## config.mk

```make
export PLATFORM = ihp-sg13g2
export DESIGN_NAME = wb_scoreboard
export DESIGN_NICKNAME = d
export VERILOG_FILES = /design/src/rtl/wb_scoreboard.sv
export SDC_FILE = /design/constraint.sdc
export NUM_CORES = 1
export LEC_CHECK = 0
export BUFFER_PORTS_ARGS = -buffer_cell sg13g2_buf_2
export CAP_MARGIN = 0
export CELL_PAD_IN_SITES_DETAIL_PLACEMENT = 1
export CELL_PAD_IN_SITES_GLOBAL_PLACEMENT = 2
export CORE_MARGIN = 35
export CORE_UTILIZATION = 43
export DETAILED_ROUTE_END_ITERATION = 16
export PLACE_DENSITY = 0.93
export SLEW_MARGIN = 20
export SYNTH_ARGS = -nofsm -noshare
export SYNTH_HDL_FRONTEND = slang
export SYNTH_SLANG_ARGS = --single-unit
```

## constraint.sdc

```tcl
create_clock -name clk -period 6.58 [get_ports clk]
set_input_delay 1.316 -clock clk [delete_from_list [all_inputs] [get_ports clk]]
set_output_delay 1.316 -clock clk [all_outputs]
set_load 0.02 [all_outputs]
```

## src/rtl/wb_scoreboard.sv

```systemverilog
// -----------------------------------------------------------------------------
// wb_scoreboard
//
// Register scoreboard that sits between decode (D) and write-back (W).
// Every architectural register except x0 has two saturating pending-writer
// counters:
//   pcnt : all in-flight writers of the register
//   lcnt : the subset of those writers that are long-latency (load, mul/div)
//
// A D-stage source that has a long-latency writer in flight stalls decode.
// A destination whose pcnt is already at its maximum also stalls, because
// one more writer could not be counted. Short-latency writers never stall a
// reader; they are expected to be covered by the bypass network.
//
// Ports
//   clk, rst_n                       clock, asynchronous active-low reset
//   issue_valid/_wen/_long/_rd       instruction leaving D and its destination
//   rs1D, rs2D                       D-stage source register indices
//   wb_valid/_long/_rd               writer retiring in W
//   squash_valid/_long/_rd           in-flight writer killed by a flush
//   stall                            D must hold, issue refused
//   issue_ack                        issue accepted this cycle
//   busy_vec                         bit i set while register i has a writer
//   err                              sticky counter overflow/underflow
// -----------------------------------------------------------------------------

`ifndef RFIDX_WIDTH
`define RFIDX_WIDTH 5
`endif

module wb_scoreboard #(
    parameter int NREG = 32,
    parameter int CW   = 2
) (
    input  logic                    clk,
    input  logic                    rst_n,

    input  logic                    issue_valid,
    input  logic                    issue_wen,
    input  logic                    issue_long,
    input  logic [`RFIDX_WIDTH-1:0] issue_rd,
    input  logic [`RFIDX_WIDTH-1:0] rs1D,
    input  logic [`RFIDX_WIDTH-1:0] rs2D,

    input  logic                    wb_valid,
    input  logic                    wb_long,
    input  logic [`RFIDX_WIDTH-1:0] wb_rd,

    input  logic                    squash_valid,
    input  logic                    squash_long,
    input  logic [`RFIDX_WIDTH-1:0] squash_rd,

    output logic                    stall,
    output logic                    issue_ack,
    output logic [NREG-1:0]         busy_vec,
    output logic                    err
);

    localparam logic [CW-1:0] CNT_MAX = {CW{1'b1}};

    logic [CW-1:0] pcnt_q [NREG];
    logic [CW-1:0] pcnt_d [NREG];
    logic [CW-1:0] lcnt_q [NREG];
    logic [CW-1:0] lcnt_d [NREG];
    logic          err_q;
    logic          err_d;

    // Per-register one-hot event strobes. Bit 0 may be set by an x0 event
    // but is never consumed, which is how x0 stays untracked.
    logic [NREG-1:0] iss_hit;
    logic [NREG-1:0] iss_long_hit;
    logic [NREG-1:0] wb_hit;
    logic [NREG-1:0] wb_long_hit;
    logic [NREG-1:0] sq_hit;
    logic [NREG-1:0] sq_long_hit;

    logic rs1_hazard;
    logic rs2_hazard;
    logic rd_full;

    logic [CW:0] p_res;
    logic [CW:0] l_res;

    // Returns {error, new_value}. The sum is formed two bits wider than the
    // counter: the top bit flags a negative result, bit CW a result above
    // CNT_MAX (the largest reachable sum is CNT_MAX+1 and the smallest -2).
    function automatic logic [CW:0] sat_update(
        input logic [CW-1:0] cur,
        input logic          inc,
        input logic          dec_a,
        input logic          dec_b
    );
        logic [CW+1:0] sum;
        sum = {2'b00, cur}
            + {{(CW+1){1'b0}}, inc}
            - {{(CW+1){1'b0}}, dec_a}
            - {{(CW+1){1'b0}}, dec_b};
        if (sum[CW+1]) begin
            return {1'b1, {CW{1'b0}}};
        end else if (sum[CW]) begin
            return {1'b1, CNT_MAX};
        end else begin
            return {1'b0, sum[CW-1:0]};
        end
    endfunction

    // Hazard detection looks at registered counters only, so a write-back in
    // the same cycle does not release the stall; that costs one bubble but
    // keeps W off the decode timing path.
    always_comb begin
        rs1_hazard = (rs1D != '0) && (lcnt_q[rs1D] != '0);
        rs2_hazard = (rs2D != '0) && (lcnt_q[rs2D] != '0);
        rd_full    = issue_wen && (issue_rd != '0) && (pcnt_q[issue_rd] == CNT_MAX);
    end

    assign stall     = rs1_hazard || rs2_hazard || rd_full;
    assign issue_ack = issue_valid && !stall;

    always_comb begin
        iss_hit      = '0;
        iss_long_hit = '0;
        wb_hit       = '0;
        wb_long_hit  = '0;
        sq_hit       = '0;
        sq_long_hit  = '0;
        if (issue_ack && issue_wen) begin
            iss_hit[issue_rd]      = 1'b1;
            iss_long_hit[issue_rd] = issue_long;
        end
        if (wb_valid) begin
            wb_hit[wb_rd]      = 1'b1;
            wb_long_hit[wb_rd] = wb_long;
        end
        if (squash_valid) begin
            sq_hit[squash_rd]      = 1'b1;
            sq_long_hit[squash_rd] = squash_long;
        end
    end

    // All events on one register are folded into a single net update so a
    // same-cycle issue and retire to the same register cancel cleanly.
    always_comb begin
        pcnt_d = pcnt_q;
        lcnt_d = lcnt_q;
        err_d  = err_q;
        p_res  = '0;
        l_res  = '0;
        pcnt_d[0] = '0;
        lcnt_d[0] = '0;
        for (int i = 1; i < NREG; i++) begin
            p_res     = sat_update(pcnt_q[i], iss_hit[i], wb_hit[i], sq_hit[i]);
            l_res     = sat_update(lcnt_q[i], iss_long_hit[i], wb_long_hit[i], sq_long_hit[i]);
            pcnt_d[i] = p_res[CW-1:0];
            lcnt_d[i] = l_res[CW-1:0];
            if (p_res[CW] || l_res[CW]) begin
                err_d = 1'b1;
            end
        end
    end

    always_ff @(posedge clk or negedge rst_n) begin
        if (!rst_n) begin
            for (int i = 0; i < NREG; i++) begin
                pcnt_q[i] <= '0;
                lcnt_q[i] <= '0;
            end
            err_q <= 1'b0;
        end else begin
            pcnt_q <= pcnt_d;
            lcnt_q <= lcnt_d;
            err_q  <= err_d;
        end
    end

    always_comb begin
        busy_vec = '0;
        for (int i = 1; i < NREG; i++) begin
            busy_vec[i] = (pcnt_q[i] != '0);
        end
    end

    assign err = err_q;

endmodule

```

# Yosys cells after proc, flatten, opt, wreduce, memory -nomap -nowiden
# Cells that the tools add are included.
[word_totals]
word_cells = 521
out_inout_bits = 35
register_bits = 125
inputBits = 34
[op_classes]
mux = 176
n_bitwise = 6
n_addsub = 186
reduce_logical = 80
eq_ne = 1
magnitude_cmp = 9
[op_table]
columns = ["operator", "n"]
rows = [
  ["2-to-1 mux 3 bit", 124],
  ["subtractor 3 x 1 -> 4 bit", 62],
  ["subtractor 4 x 1 -> 4 bit", 62],
  ["2-to-1 mux 32 bit", 6],
  ["adder 2 x 1 -> 3 bit", 62],
  ["AND 32 bit", 3],
  ["nonzero test 2 bit", 33],
  ["2-to-1 mux 1 bit", 34],
  ["logical OR 1 bit", 33],
  ["nonzero test 31 bit", 1],
  ["binary-select mux 2 bit (select 5 bit)", 3],
  [">= comparator 6 bit (second input constant)", 3],
  ["less-than comparator 5 x 6 -> 1 bit (second input constant)", 3],
  ["inverter 5 -> 6 bit", 3],
  ["demux 1 bit (select 5 bit)", 3],
  [">= comparator 5 x 1 -> 1 bit (second input constant)", 3],
  ["nonzero test 5 bit", 3],
  ["2-to-1 mux 2 bit", 6],
  ["logical AND 1 bit", 9],
  ["== test 2 bit (second input constant)", 1],
  ["logical NOT 1 bit", 1],
]

# Longest topological paths before layout
# Gate-level depths: netlist of run 1.
[logic_depth]
word_depth = 49
mapped_depth = 19
mapped_depth_nobuf = 11

# Least setup slack after synthesis of run 1
# Ideal clock, no wire load.
[synth_path]
path_kind = "input to output"
start = "input issue_rd[0]"
end = "output issue_ack"
arrival_ps = 2577
slack_ps = 2687
required_time_ps = 5264
stages = 13
n_path_buf = 6
path_cell_list = "buf_8 > buf_16 > mux2_1 > mux4_1 > nand2b_2 > and4_1 > a22oi_1 > buf_4 > buf_16 > buf_16 > buf_4 > nand2_1 > and3_1"
[synth_between]
elab_chain_len = 9
word_cells_on_any_way = 11
classes_between = "1 x eq/ne; 3 x mux; 1 x bitwise; 6 x reduce/logical"
[synth_lines]
columns = ["element", "line_no", "rtl"]
rows = [
  ["start, declared", "41", "input logic [`RFIDX_WIDTH-1:0] issue_rd,"],
  ["inverter 5 -> 6 bit (implied by the code)", "113", "rd_full = issue_wen && (issue_rd != '0) && (pcnt_q[issue_rd] == CNT_MAX);"],
  ["binary-select mux 2 bit (select 5 bit)", "113", ""],
  ["2-to-1 mux 2 bit (implied by the code) (2 in series)", "113", ""],
  ["== test 2 bit", "113", ""],
  ["logical AND 1 bit (*)", "113", ""],
  ["logical OR 1 bit (*)", "116", "assign stall = rs1_hazard || rs2_hazard || rd_full;"],
  ["logical NOT 1 bit (*)", "117", "assign issue_ack = issue_valid && !stall;"],
  ["logical AND 1 bit (*)", "117", ""],
  ["end, declared", "54", "output logic issue_ack,"],
]
# Every way passes the cells marked *; elsewhere a longest branch is shown, timed or not. The select of a mux whose other input is x is not followed.

# Worst setup path in the final report of run 1
[layout_path]
start = "input rs2D[1]"
end = "output stall"
[layout_between]
elab_chain_len = 8
word_cells_on_any_way = 9
classes_between = "3 x mux; 1 x bitwise; 5 x reduce/logical"
[layout_lines]
columns = ["element", "line_no", "rtl"]
rows = [
  ["start, declared", "43", "input logic [`RFIDX_WIDTH-1:0] rs2D,"],
  ["inverter 5 -> 6 bit (implied by the code)", "112", "rs2_hazard = (rs2D != '0) && (lcnt_q[rs2D] != '0);"],
  ["binary-select mux 2 bit (select 5 bit)", "112", ""],
  ["2-to-1 mux 2 bit (implied by the code) (2 in series)", "112", ""],
  ["nonzero test 2 bit", "112", ""],
  ["logical AND 1 bit (*)", "112", ""],
  ["logical OR 1 bit (*) (2 in series)", "116", ""],
  ["end, declared", "53", "output logic stall,"],
]
# Marks and branches as above.

==> summary.md, run 1 <==
| Metric | Value |
|---|---|
| Status | complete, but fails checks |
| Failing checks | fanout limit |
| FF-to-FF End | err$_DFFE_PN0P_ |
| Worst EP arrival | 3.65 ns |
| Synth warn | 1 |
| DR iter-0 viols | 1,501 |
| Initial antenna violation count | 0 |
| Finished Core Util | 0.427 |
| Yosys reg bits | 125 |
| RSZ-0062 raised after global routing | no |
| Clk_skew | 0.0106 ns |
| CTS tree | done |
| Critical Path Sink Type | output pin |
| Synth-to-layout area growth | -3.05% |
| Max-cap violations | 0 |
| Worst-path maximum fanout | 8 |
| Slew Limit Fails | 0 |
| Final nets | 2,349 |
| Slew HR | 0.516 |
| Max VDD drop | 0.00263 V |
| Most common flop cell mapped by yosys | dfrbpq_1 |
| Core area | 65,500 um^2 |
| Worst Hold Path EP | lcnt_q[31]$_DFF_PN0_ |
| Final period util | 0.755 |
| DRT Metal2 WL | 42,500 um |
| Largest net degree at the start of global routing | 17 |
| Netlist cell types | 41 |
| R2r startpoint | lcnt_q[21]$_DFF_PN0_ |
| Commonest non-fill, non-tap cell in the layout | o21ai_1 |
| Hold Crit Depth | 2 |
| RD Place Congestion | 0.587 |
| Total vias in the final route | 17,500 |
| Die Height | 329 um |
| DP HPWL | 76,600 um |
| First-pass GRT wire length | 135,000 um |
| Leak pwr | 2.22 uW |
| Final wirelength | 93,800 um |
| Dpl cells | 2,264 |
| Vias in the first global route | 17,000 |
| Seq/Total Area, Yosys | 0.212 |
| Reg-to-reg slack, setup | 2.65 ns |
| Final hold vios | 0 |
| Tapcell Cnt | 0 |
| Final cell count without fillers | 2,316 |
| Hold Crit Class | flop to flop |
| Gr usage total | 0.110 |
| Startpoint Class | primary input |
| Power density cells | 106 nW/um^2 |
| Sum Neg Setup Slack | 0 ns |
| Pins over their fanout limit | 1 |
| Synth Net Count | 2,450 |
| Post-Syn Area per Cell | 12.0 um^2 |
| Cell count after synthesis | 2,416 |
| Worst r2r path cells | 13 |
| WL Metal3 | 43,000 um |
| Chip width | 329 um |
| Wire length on Metal4 | 7310 um |
| Setup violators final | 0 |
| Routed len/inst | 40.5 um |
| Cts hold-fix bufs | 0 |
| Crit path kind | primary input to output pin |
| CTS Buf Count | 49 |
| Io pins | 69 |
| Vias per inst | 7.56 |
| Row cnt | 67 |
| Cts repair resizes | 0 |
| DRC | 0 |
| Most frequent cells in the layout | o21ai_1 (263), nor2_1 (239), nand2_1 (238) |
| CTS max path bufs | 3 |
| Layout cell share with drive strength beyond 1 | 0.0730 |
| Initial Util | 0.441 |
| Die area | 108,000 um^2 |
| Skew-Pair Late Insertion Delay | 0.39 ns |
| Min Tclk post-route | 4.97 ns |
| Final-layout fill cell count | 4,976 |
| Diode count | 0 |
| Final ANT Viol Nets | 0 |
| CTS root buffer | buf_8 |
| Netlist Area Pre-Place | 28,900 um^2 |
| Least-Margin Pin Slew | 1.21 ns |
| CTS H-tree depth | 5 |
| Post-CTS Setup Inserts | 0 |
| IO Port Bufs | 67 |
| Grt total ovfl | 0 |
| Max Freq | 201 MHz |
| DRT Pass-1 Iters | 5 |
| Sink Count | 125 |
| Critical path data required time | 5.26 ns |
| Clock Pin Slew Worst Setup and Hold Paths | 0.02 ns |
| Worst Min Path Start | lcnt_q[31]$_DFF_PN0_ |
through the flow:
stage	power, uW	hold slack, ns	cell area (um^2)	worst slack [ns]
CTS	2950	0.334	28000	1.71
finish	2970	0.336	28000	1.61
detailed placement	1900	0.329	26500	1.49
floorplan	1770	0.311	28900	2.69
global route	3060	0.354	28000	1.51
global placement	1870	0.318	26500	1.63
power breakdown:
part	switching, uW	internal [uW]
Clock	327	722
Combinational	375	230
Sequential	133	1180
Total	835	2130
final cells by class:
type                            count  area [um^2]  area share
Multi-Input combinational cell   1827        18200       0.649
Sequential cell                   125         6120       0.219
Clock buffer                       49         1500      0.0537
Timing Repair Buffer              190         1500      0.0536
Inverter                          121          670      0.0239
Clock inverter                      3         16.3    0.000583
Tie cell                            1         7.26    0.000259
sequential cells by signal, indices dropped and copies added, names as in the netlist:
name / flops
err: 1
pcnt_q: 62
lcnt_q: 62
critical path, stage by stage:
cell and delay, ns:
buf_2 0.10, buf_1 0.16, buf_1 0.19, nor2b_2 0.17, a22oi_1 0.10, a22oi_1 0.12, nand3b_1 0.10, nand3_1 0.41
nor2_2 0.31, buf_1 0.25, nand2_1 0.24, buf_2 0.18
cells in the mapped netlist, types with 37 or more instances:
library cell  count  area [um^2]
xnor2_1          55          798
inv_1           117          637
buf_4            58          842
dfrbpq_1        125         6120
xor2_1           38          552
buf_2           103          934
nand3_1          74          671
o21ai_1         263         2390
nand2_1         238         1730
nand4_1          52          566
or2_1            89          807
buf_1           142         1030
nand2b_1         62          562
nor2_1          239         1730
nor2b_1          37          336
nor3_1          110          998
a21oi_1         145         1320
a22oi_1          68          738
mux2_1           42          762
and2_1           64          581
routing by layer:
layer / GRT usage / part of all wire / up-vias
Metal3: 0.183 / 0.46 / 959
Metal1: - / - / 8049
Metal5: 0.00199 / 0.010 / -
Metal2: 0.254 / 0.45 / 8421
Metal4: 0.00861 / 0.078 / 74
kinds of logic after synthesis:
kind of cell | count (synthesis) | synth area share
mux | 55 | 0.0435
buf+inv | 463 | 0.158
simple gates | 1150 | 0.361
flops | 125 | 0.212
other cells | 1 | 0.000251
xor+xnor | 93 | 0.0468
compound gates | 529 | 0.179
how the worst max path moves through the flow:
stage / from / endpoint / slack [ns] / cells after the start
2_1_floorplan: issue_rd[0] / issue_ack / 2.69 / 13
4_1_cts: rs2D[1] / stall / 1.71 / 12
3_5_place_dp: issue_rd[0] / err$_DFFE_PN0P_ / 1.49 / 16
6_report: rs2D[1] / stall / 1.61 / 12
5_1_grt: rs2D[1] / stall / 1.51 / 12
3_3_place_gp: issue_rd[0] / err$_DFFE_PN0P_ / 1.63 / 16
Power figures use the tool's default switching activity.
==> run 2: changes to the inputs <==
--- a/config.mk
+++ b/config.mk
@@ -10,9 +10,9 @@
 export CELL_PAD_IN_SITES_DETAIL_PLACEMENT = 1
 export CELL_PAD_IN_SITES_GLOBAL_PLACEMENT = 2
 export CORE_MARGIN = 35
-export CORE_UTILIZATION = 43
+export CORE_UTILIZATION = 40
 export DETAILED_ROUTE_END_ITERATION = 16
-export PLACE_DENSITY = 0.93
+export PLACE_DENSITY = 0.87
 export SLEW_MARGIN = 20
 export SYNTH_ARGS = -nofsm -noshare
 export SYNTH_HDL_FRONTEND = slang
==> constraint.sdc (replaced) <==
create_clock -name clk -period 4.9 [get_ports clk]
set_input_delay 0.98 -clock clk [delete_from_list [all_inputs] [get_ports clk]]
set_output_delay 0.98 -clock clk [all_outputs]
set_load 0.02 [all_outputs]
==> summary.md, run 2 (synthesis gave the netlist of run 1 again) <==
| Metric | Value |
|---|---|
| DRT Pass-1 Iters | 5 (unchanged) |
| Cts hold-fix bufs | 0 (unchanged) |
| Leak pwr | 2.55 uW (+15%) |
| Final-layout fill cell count | 5,422 (+9.0%) |
| DP HPWL | 77,400 um (+1.0%) |
| Skew-Pair Late Insertion Delay | 0.39 ns (about the same) |
| CTS max path bufs | 3 (unchanged) |
| DR iter-0 viols | 1,440 (-4.1%) |
| Total vias in the final route | 17,600 (+0.53%) |
| Fin Hold WS | 0.346 ns (+0.00915 ns) |
| Vias in the first global route | 16,900 (-0.088%) |
| Io pins | 69 (unchanged) |
| Hold Crit Class | flop to flop |
| DP Worst Slack | 0.599 ns (-0.891 ns) |
| Layout cell share with drive strength beyond 1 | 0.0729 (about the same) |
| Startpoint Class | primary input |
| WL Metal3 | 43,600 um (+1.3%) |
| Diode count | 0 (unchanged) |
| Final nets | 2,365 (+0.68%) |
| First-pass GRT wire length | 135,000 um (+0.50%) |
| Multi-input gate area | 18,200 um^2 (unchanged) |
| Sink Count | 125 (unchanged) |
| Most frequent cells in the layout | o21ai_1 (263), nor2_1 (239), nand2_1 (238) |
| Crit path kind | primary input to output pin |
| Power density cells | 142 nW/um^2 (+34%) |
| Clock Pin Slew Worst Setup and Hold Paths | 0.03 ns (about the same) |
| Final period util | 0.850 |
| Core area | 71,000 um^2 (+8.4%) |
| CTS root buffer | buf_8 |
| Final wirelength | 94,400 um (+0.71%) |
| Slew Limit Fails | 0 (unchanged) |
| Wire length on Metal4 | 7390 um (+1.0%) |
| Vias per inst | 7.55 (-0.16%) |
| Worst EP arrival | 3.19 ns (-0.46 ns) |
| Largest net degree at the start of global routing | 17 (unchanged) |
| Die area | 115,000 um^2 (+5.9%) |
| DRC | 0 (unchanged) |
| Routed len/inst | 40.5 um (about the same) |
| DRT Metal2 WL | 42,900 um (+0.94%) |
| RD Place Congestion | 0.630 (+7.3%) |
| RSZ-0062 raised after global routing | no |
| Total power | 3990 uW (+35%) |
| Status | complete, but fails checks |
| CTS tree | done |
| Commonest non-fill, non-tap cell in the layout | o21ai_1 |
| Max Freq | 240 MHz |
| Row cnt | 70 (+4.5%) |
| Sum Neg Setup Slack | 0 ns (unchanged) |
| IO Port Bufs | 67 (unchanged) |
| Final WS setup | 0.733 ns (-0.880 ns) |
| Final hold vios | 0 (unchanged) |
| Tapcell Cnt | 0 (unchanged) |
| Critical path data required time | 3.92 ns (-1.34 ns) |
| Worst-path maximum fanout | 8 (unchanged) |
| Cts repair resizes | 0 (unchanged) |
| Initial Util | 0.407 (-0.0340) |
| Min Tclk post-route | 4.17 ns |
| Chip width | 339 um (+2.9%) |
| Die Height | 339 um (+2.9%) |
| Critical Path Sink Type | output pin |
| Failing checks | fanout limit |
| Grt total ovfl | 0 (unchanged) |
| Max-cap violations | 0 (unchanged) |
| Slew HR | 0.667 (+0.151) |
| Final ANT Viol Nets | 0 (unchanged) |
| Setup violators final | 0 (unchanged) |
| Post-CTS Setup Inserts | 0 (unchanged) |
| Initial antenna violation count | 0 (unchanged) |
| CTS Buf Count | 49 (unchanged) |
| Least-Margin Pin Slew | 0.835 ns (-0.378 ns) |
| Pins over their fanout limit | 1 (unchanged) |
| Finished Core Util | 0.396 (-0.0313) |
| CTS H-tree depth | 5 (unchanged) |
| Sequential Area | 6120 um^2 (unchanged) |
| Synth-to-layout area growth | -2.64% |
| Max VDD drop | 0.00356 V (+36%) |
| Clk_skew | 0.0105 ns (-0.0000565 ns) |
| Gr usage total | 0.103 (-0.00715) |
run 2: cell types whose count changed in the layout (fill, tap and decap cells not counted):
cell   change
buf_2      +1
buf_1     +15
run 2: layout make-up:
class	count	area share
Timing Repair Buffer	206	0.0576
Sequential cell	125	0.218
Clock buffer	49	0.0535
Inverter	121	0.0238
Clock inverter	3	0.000581
Multi-Input combinational cell	1827	0.646
Tie cell	1	0.000258
run 2: where the power goes:
| group | internal (uW) | switching (uW) |
|---|---|---|
| Sequential | 1580 | 177 |
| Clock | 970 | 446 |
| Combinational | 310 | 505 |
| Total | 2860 | 1130 |
run 2: final timing paths:
kind | start | end | slack, ns | cells past startpoint
setup / recovery | issue_rd[3] | issue_ack | 0.73 | 11
hold / removal | lcnt_q[31]$_DFF_PN0_ | lcnt_q[31]$_DFF_PN0_ | 0.35 | 2
setup reg to reg | lcnt_q[21]$_DFF_PN0_ | err$_DFFE_PN0P_ | 1.32 | 14
hold reg to reg | lcnt_q[31]$_DFF_PN0_ | lcnt_q[31]$_DFF_PN0_ | 0.35 | 2
max in group asynchronous | rst_n | pcnt_q[50]$_DFF_PN0_ | 2.92 | 5
min in group asynchronous | rst_n | pcnt_q[25]$_DFF_PN0_ | 0.87 | 1
run 2: per-layer routing:
layer | share of wire | vias up | GRT usage
Metal3 | 0.46 | 972 | 0.173
Metal4 | 0.078 | 62 | 0.00693
Metal1 | - | 8080 | -
Metal2 | 0.45 | 8481 | 0.238
Metal5 | 0.0063 | - | 0
run 2: worst max-delay path: stages:
cell and delay [ns]:
buf_2 0.08, buf_1 0.15, nor2b_1 0.33, and2_1 0.28, nand2_1 0.11, and4_1 0.12
a22oi_1 0.33, buf_1 0.25, nand2_1 0.25, and3_1 0.19, buf_2 0.12
run 2: metrics by stage:
step | cells | instance area [um^2]
floorplan | 2416 | 28900
detailed placement | 2280 | 26600
global route | 2332 | 28100
finish | 2332 | 28100
global placement | 2280 | 26600
CTS | 2332 | 28100
==> run 3: changes to the inputs <==
--- a/config.mk
+++ b/config.mk
@@ -5,12 +5,13 @@
 export SDC_FILE = /design/constraint.sdc
 export NUM_CORES = 1
 export LEC_CHECK = 0
+export ABC_AREA = 1
 export BUFFER_PORTS_ARGS = -buffer_cell sg13g2_buf_2
 export CAP_MARGIN = 0
 export CELL_PAD_IN_SITES_DETAIL_PLACEMENT = 1
 export CELL_PAD_IN_SITES_GLOBAL_PLACEMENT = 2
 export CORE_MARGIN = 35
-export CORE_UTILIZATION = 40
+export CORE_UTILIZATION = 38
 export DETAILED_ROUTE_END_ITERATION = 16
 export PLACE_DENSITY = 0.87
 export SLEW_MARGIN = 20
==> summary.md, run 3 <==
| Metric | Value |
|---|---|
| Most common cell in the netlist | nand2_1 |
| Synth warn | 1 (unchanged) |
| Grt total ovfl | 0 (unchanged) |
| RD Place Congestion | 0.507 (-20%) |
| Main combinational cell family by area after synthesis | simple AND/OR/NAND/NOR gates |
| Row cnt | 62 (-11%) |
| Crit path kind | primary input to flop |
| Die area | 95,200 um^2 (-17%) |
| Final period util | 0.747 (-0.103) |
| Sum Neg Setup Slack | 0 ns (unchanged) |
| Diode count | 0 (unchanged) |
| Hold Crit Class | flop to flop |
| Clock Pin Slew Worst Setup and Hold Paths | 0.03 ns (about the same) |
| Vias in the first global route | 12,500 (-26%) |
| DP HPWL | 53,300 um (-31%) |
| Most common flop cell mapped by yosys | dfrbpq_1 |
| Slew Limit Fails | 0 (unchanged) |
| Initial antenna violation count | 0 (unchanged) |
| Commonest non-fill, non-tap cell in the layout | nand2_1 |
| Cts repair resizes | 0 (unchanged) |
| Slew HR | 0.743 (+0.0758) |
| Max VDD drop | 0.00408 V (+14%) |
| Max Freq | 273 MHz (+14%) |
| DRT Pass-1 Iters | 5 (unchanged) |
| Gr usage total | 0.0860 (-0.0170) |
| Chip width | 308 um (-8.9%) |
| Post-Syn Area per Cell | 11.2 um^2 (-6.2%) |
| Yosys reg bits | 125 (unchanged) |
| Power density cells | 213 nW/um^2 (+50%) |
| Cell count after synthesis | 1,927 (-20%) |
| DR iter-0 viols | 613 (-57%) |
| Synth Net Count | 1,961 (-20%) |
| Startpoint Class | primary input |
| CTS tree | done |
| GR Layer Usage Metal2 | 0.210 (-0.0287) |
| Multiplexer area fraction after synthesis | 0 (-0.0435) |
| Final nets | 2,075 (-12%) |
| R2r startpoint | lcnt_q[0]$_DFF_PN0_ |
| Vias per inst | 5.99 (-21%) |
| Initial Util | 0.387 (-0.0194) |
| Worst r2r path cells | 21 (+7) |
| IO Port Bufs | 67 (unchanged) |
| Post-synthesis xor/xnor area fraction | 0.0416 (-0.00511) |
| Io pins | 69 (unchanged) |
| Clk_skew | 0.00785 ns (-0.00267 ns) |
| Yosys top cell area share | 0.283 (+0.0712) |
| Final hold vios | 0 (unchanged) |
| Top cells by area, synth | dfrbpq_1 (28%), nand2_1 (12%), nor2_1 (10%), inv_1 (8.5%), a21oi_1 (4.8%) |
| Most frequent cells in the layout | nand2_1 (355), inv_1 (340), nor2_1 (305) |
| Netlist Area Pre-Place | 21,600 um^2 (-25%) |
| Status | complete, but fails checks |
| Critical Path Sink Type | flop |
| CTS H-tree depth | 5 (unchanged) |
| Largest net degree at the start of global routing | 17 (unchanged) |
| Setup violators final | 0 (unchanged) |
| Post-CTS Setup Inserts | 0 (unchanged) |
| CTS root buffer | buf_8 |
| Worst Min Path Start | pcnt_q[25]$_DFF_PN0_ |
| Simple-Gate Fraction of Synth Area | 0.432 (+0.0712) |
| Synth-to-layout area growth | 6.47% |
| Final Instance Area | 23,000 um^2 (-18%) |
| Netlist cell types | 30 (-27%) |
| Metal3 Use GR | 0.139 (-0.0344) |
| Placed Instance Area | 21,500 um^2 (-19%) |
| CP Launch Point | issue_rd[1] |
| Compound-Gate Fraction of Synth Area | 0.0934 (-0.0851) |
| Die Height | 308 um (-8.9%) |
| GR peak layer | Metal2 |
| Routed len/inst | 30.9 um (-24%) |
| Skew-Pair Late Insertion Delay | 0.37 ns (-0.02 ns) |
| Final wirelength | 63,000 um (-33%) |
| Total vias in the final route | 12,200 (-31%) |
| Max-cap violations | 0 (unchanged) |
| Fin Hold WS | 0.322 ns (-0.0235 ns) |
| Cts hold-fix bufs | 0 (unchanged) |
| Least-Margin Pin Slew | 0.645 ns (-0.190 ns) |
| Leak pwr | 1.93 uW (-25%) |
| Worst-path maximum fanout | 8 (unchanged) |
| Final-layout fill cell count | 4,369 (-19%) |
| Layout cell share with drive strength beyond 1 | 0.149 (+0.0760) |
| Failing checks | fanout limit |
| Seq/Total Area, Yosys | 0.283 (+0.0712) |
| First-pass GRT wire length | 92,800 um (-31%) |
| CTS max path bufs | 3 (unchanged) |
| Sink Count | 125 (unchanged) |
| Critical path data required time | 5.15 ns (+1.23 ns) |
| DRC | 0 (unchanged) |
| Yosys top cell by area | dfrbpq_1 |
| Synth cell count leaders | nand2_1 (355), inv_1 (337), nor2_1 (305) |
| RSZ-0062 raised after global routing | no |
| Hold Crit Depth | 2 (unchanged) |
| Min Tclk post-route | 3.66 ns (-0.506 ns) |
| Core area | 55,800 um^2 (-21%) |
| Worst EP arrival | 3.91 ns (+0.72 ns) |
| Metal4 usage | 0.00259 (-0.00434) |
| Final ANT Viol Nets | 0 (unchanged) |
| Tapcell Cnt | 0 (unchanged) |
| Pins over their fanout limit | 1 (unchanged) |
| CTS Buf Count | 49 (unchanged) |
## run 3: changes by cell type in the layout (fill, tap and decap cells not counted), sizes merged, moves of 62 or more
cell,change
buf,-78
o21ai,-169
nor2,+118
a22oi,-62
inv,+238
nand2,+156
or2,-89
## run 3: cell families (layout without fill, tap and decap cells)
group | after synthesis | after routing
AOI/OAI and AO/OA | 219 | 219
xor gates and xnor gates | 62 | 62
buffers and inverters | 424 | 539
DFF | 125 | 125
other | 1 | 1
and+or+nand+nor | 1096 | 1096
## run 3: routing by layer
layer | share of wire | wire (um) | vias to the layer above
Metal5 | 0.0012 | 74 | -
Metal4 | 0.031 | 1950 | 4
Metal3 | 0.44 | 27900 | 259
Metal2 | 0.53 | 33100 | 5694
Metal1 | - | - | 6269
## run 3: per-stage QoR
| step | instances | util | total power [uW] | setup WS, ns |
|---|---|---|---|---|
| global route | 2042 | 0.412 | 5140 | 0.998 |
| floorplan | 1927 | - | 3010 | 1.99 |
| CTS | 2042 | 0.412 | 4910 | 1.26 |
| finish | 2042 | 0.412 | 4900 | 1.24 |
| global placement | 1990 | 0.385 | 3470 | 0.980 |
| detailed placement | 1990 | 0.385 | 3500 | 0.874 |
## run 3: report_power, final
group | switching, uW | internal (uW) | total [uW]
Combinational | 836 | 447 | 1280
Sequential | 246 | 1960 | 2210
Clock | 446 | 969 | 1420
## run 3: worst max-delay path: stages
cell and delay (ns):
buf_2 0.09, buf_1 0.22, inv_4 0.06, nand2_2 0.10
buf_1 0.23, nor2_1 0.09, nor2_2 0.06, nand2_1 0.06
nand2_2 0.04, nand2_2 0.05, nor2_1 0.06, nand2_1 0.06
nand2_1 0.05, nor2_2 0.04, nor2_2 0.07, nand2_2 0.07
nor2b_2 0.11, nand3_1 0.50, buf_1 0.22, nor3_2 0.11
nor2_1 0.09, a21oi_1 0.17, nand2_1 0.10, nor2_2 0.07
nand2_2 0.06, nor2_2 0.08, nand3_1 0.09
## run 3: cell type report
type / instances / area (um^2) / area share
repair buffers: 128 / 1050 / 0.0457
tie cells: 1 / 7.26 / 0.000315
clock buffers: 49 / 1500 / 0.0654
clock inverters: 3 / 16.3 / 0.000710
flip-flops and latches: 125 / 6120 / 0.266
inverters: 359 / 2060 / 0.0895
multi-input cells: 1377 / 12300 / 0.532
## run 3: worst paths after layout
check                                       end  slack [ns]
max                             err$_DFFE_PN0P_        1.24
min                        pcnt_q[25]$_DFF_PN0_        0.32
max reg2reg                     err$_DFFE_PN0P_        2.06
min reg2reg                pcnt_q[25]$_DFF_PN0_        0.32
max in group asynchronous  pcnt_q[47]$_DFF_PN0_        2.84
min in group asynchronous   pcnt_q[1]$_DFF_PN0_        0.90
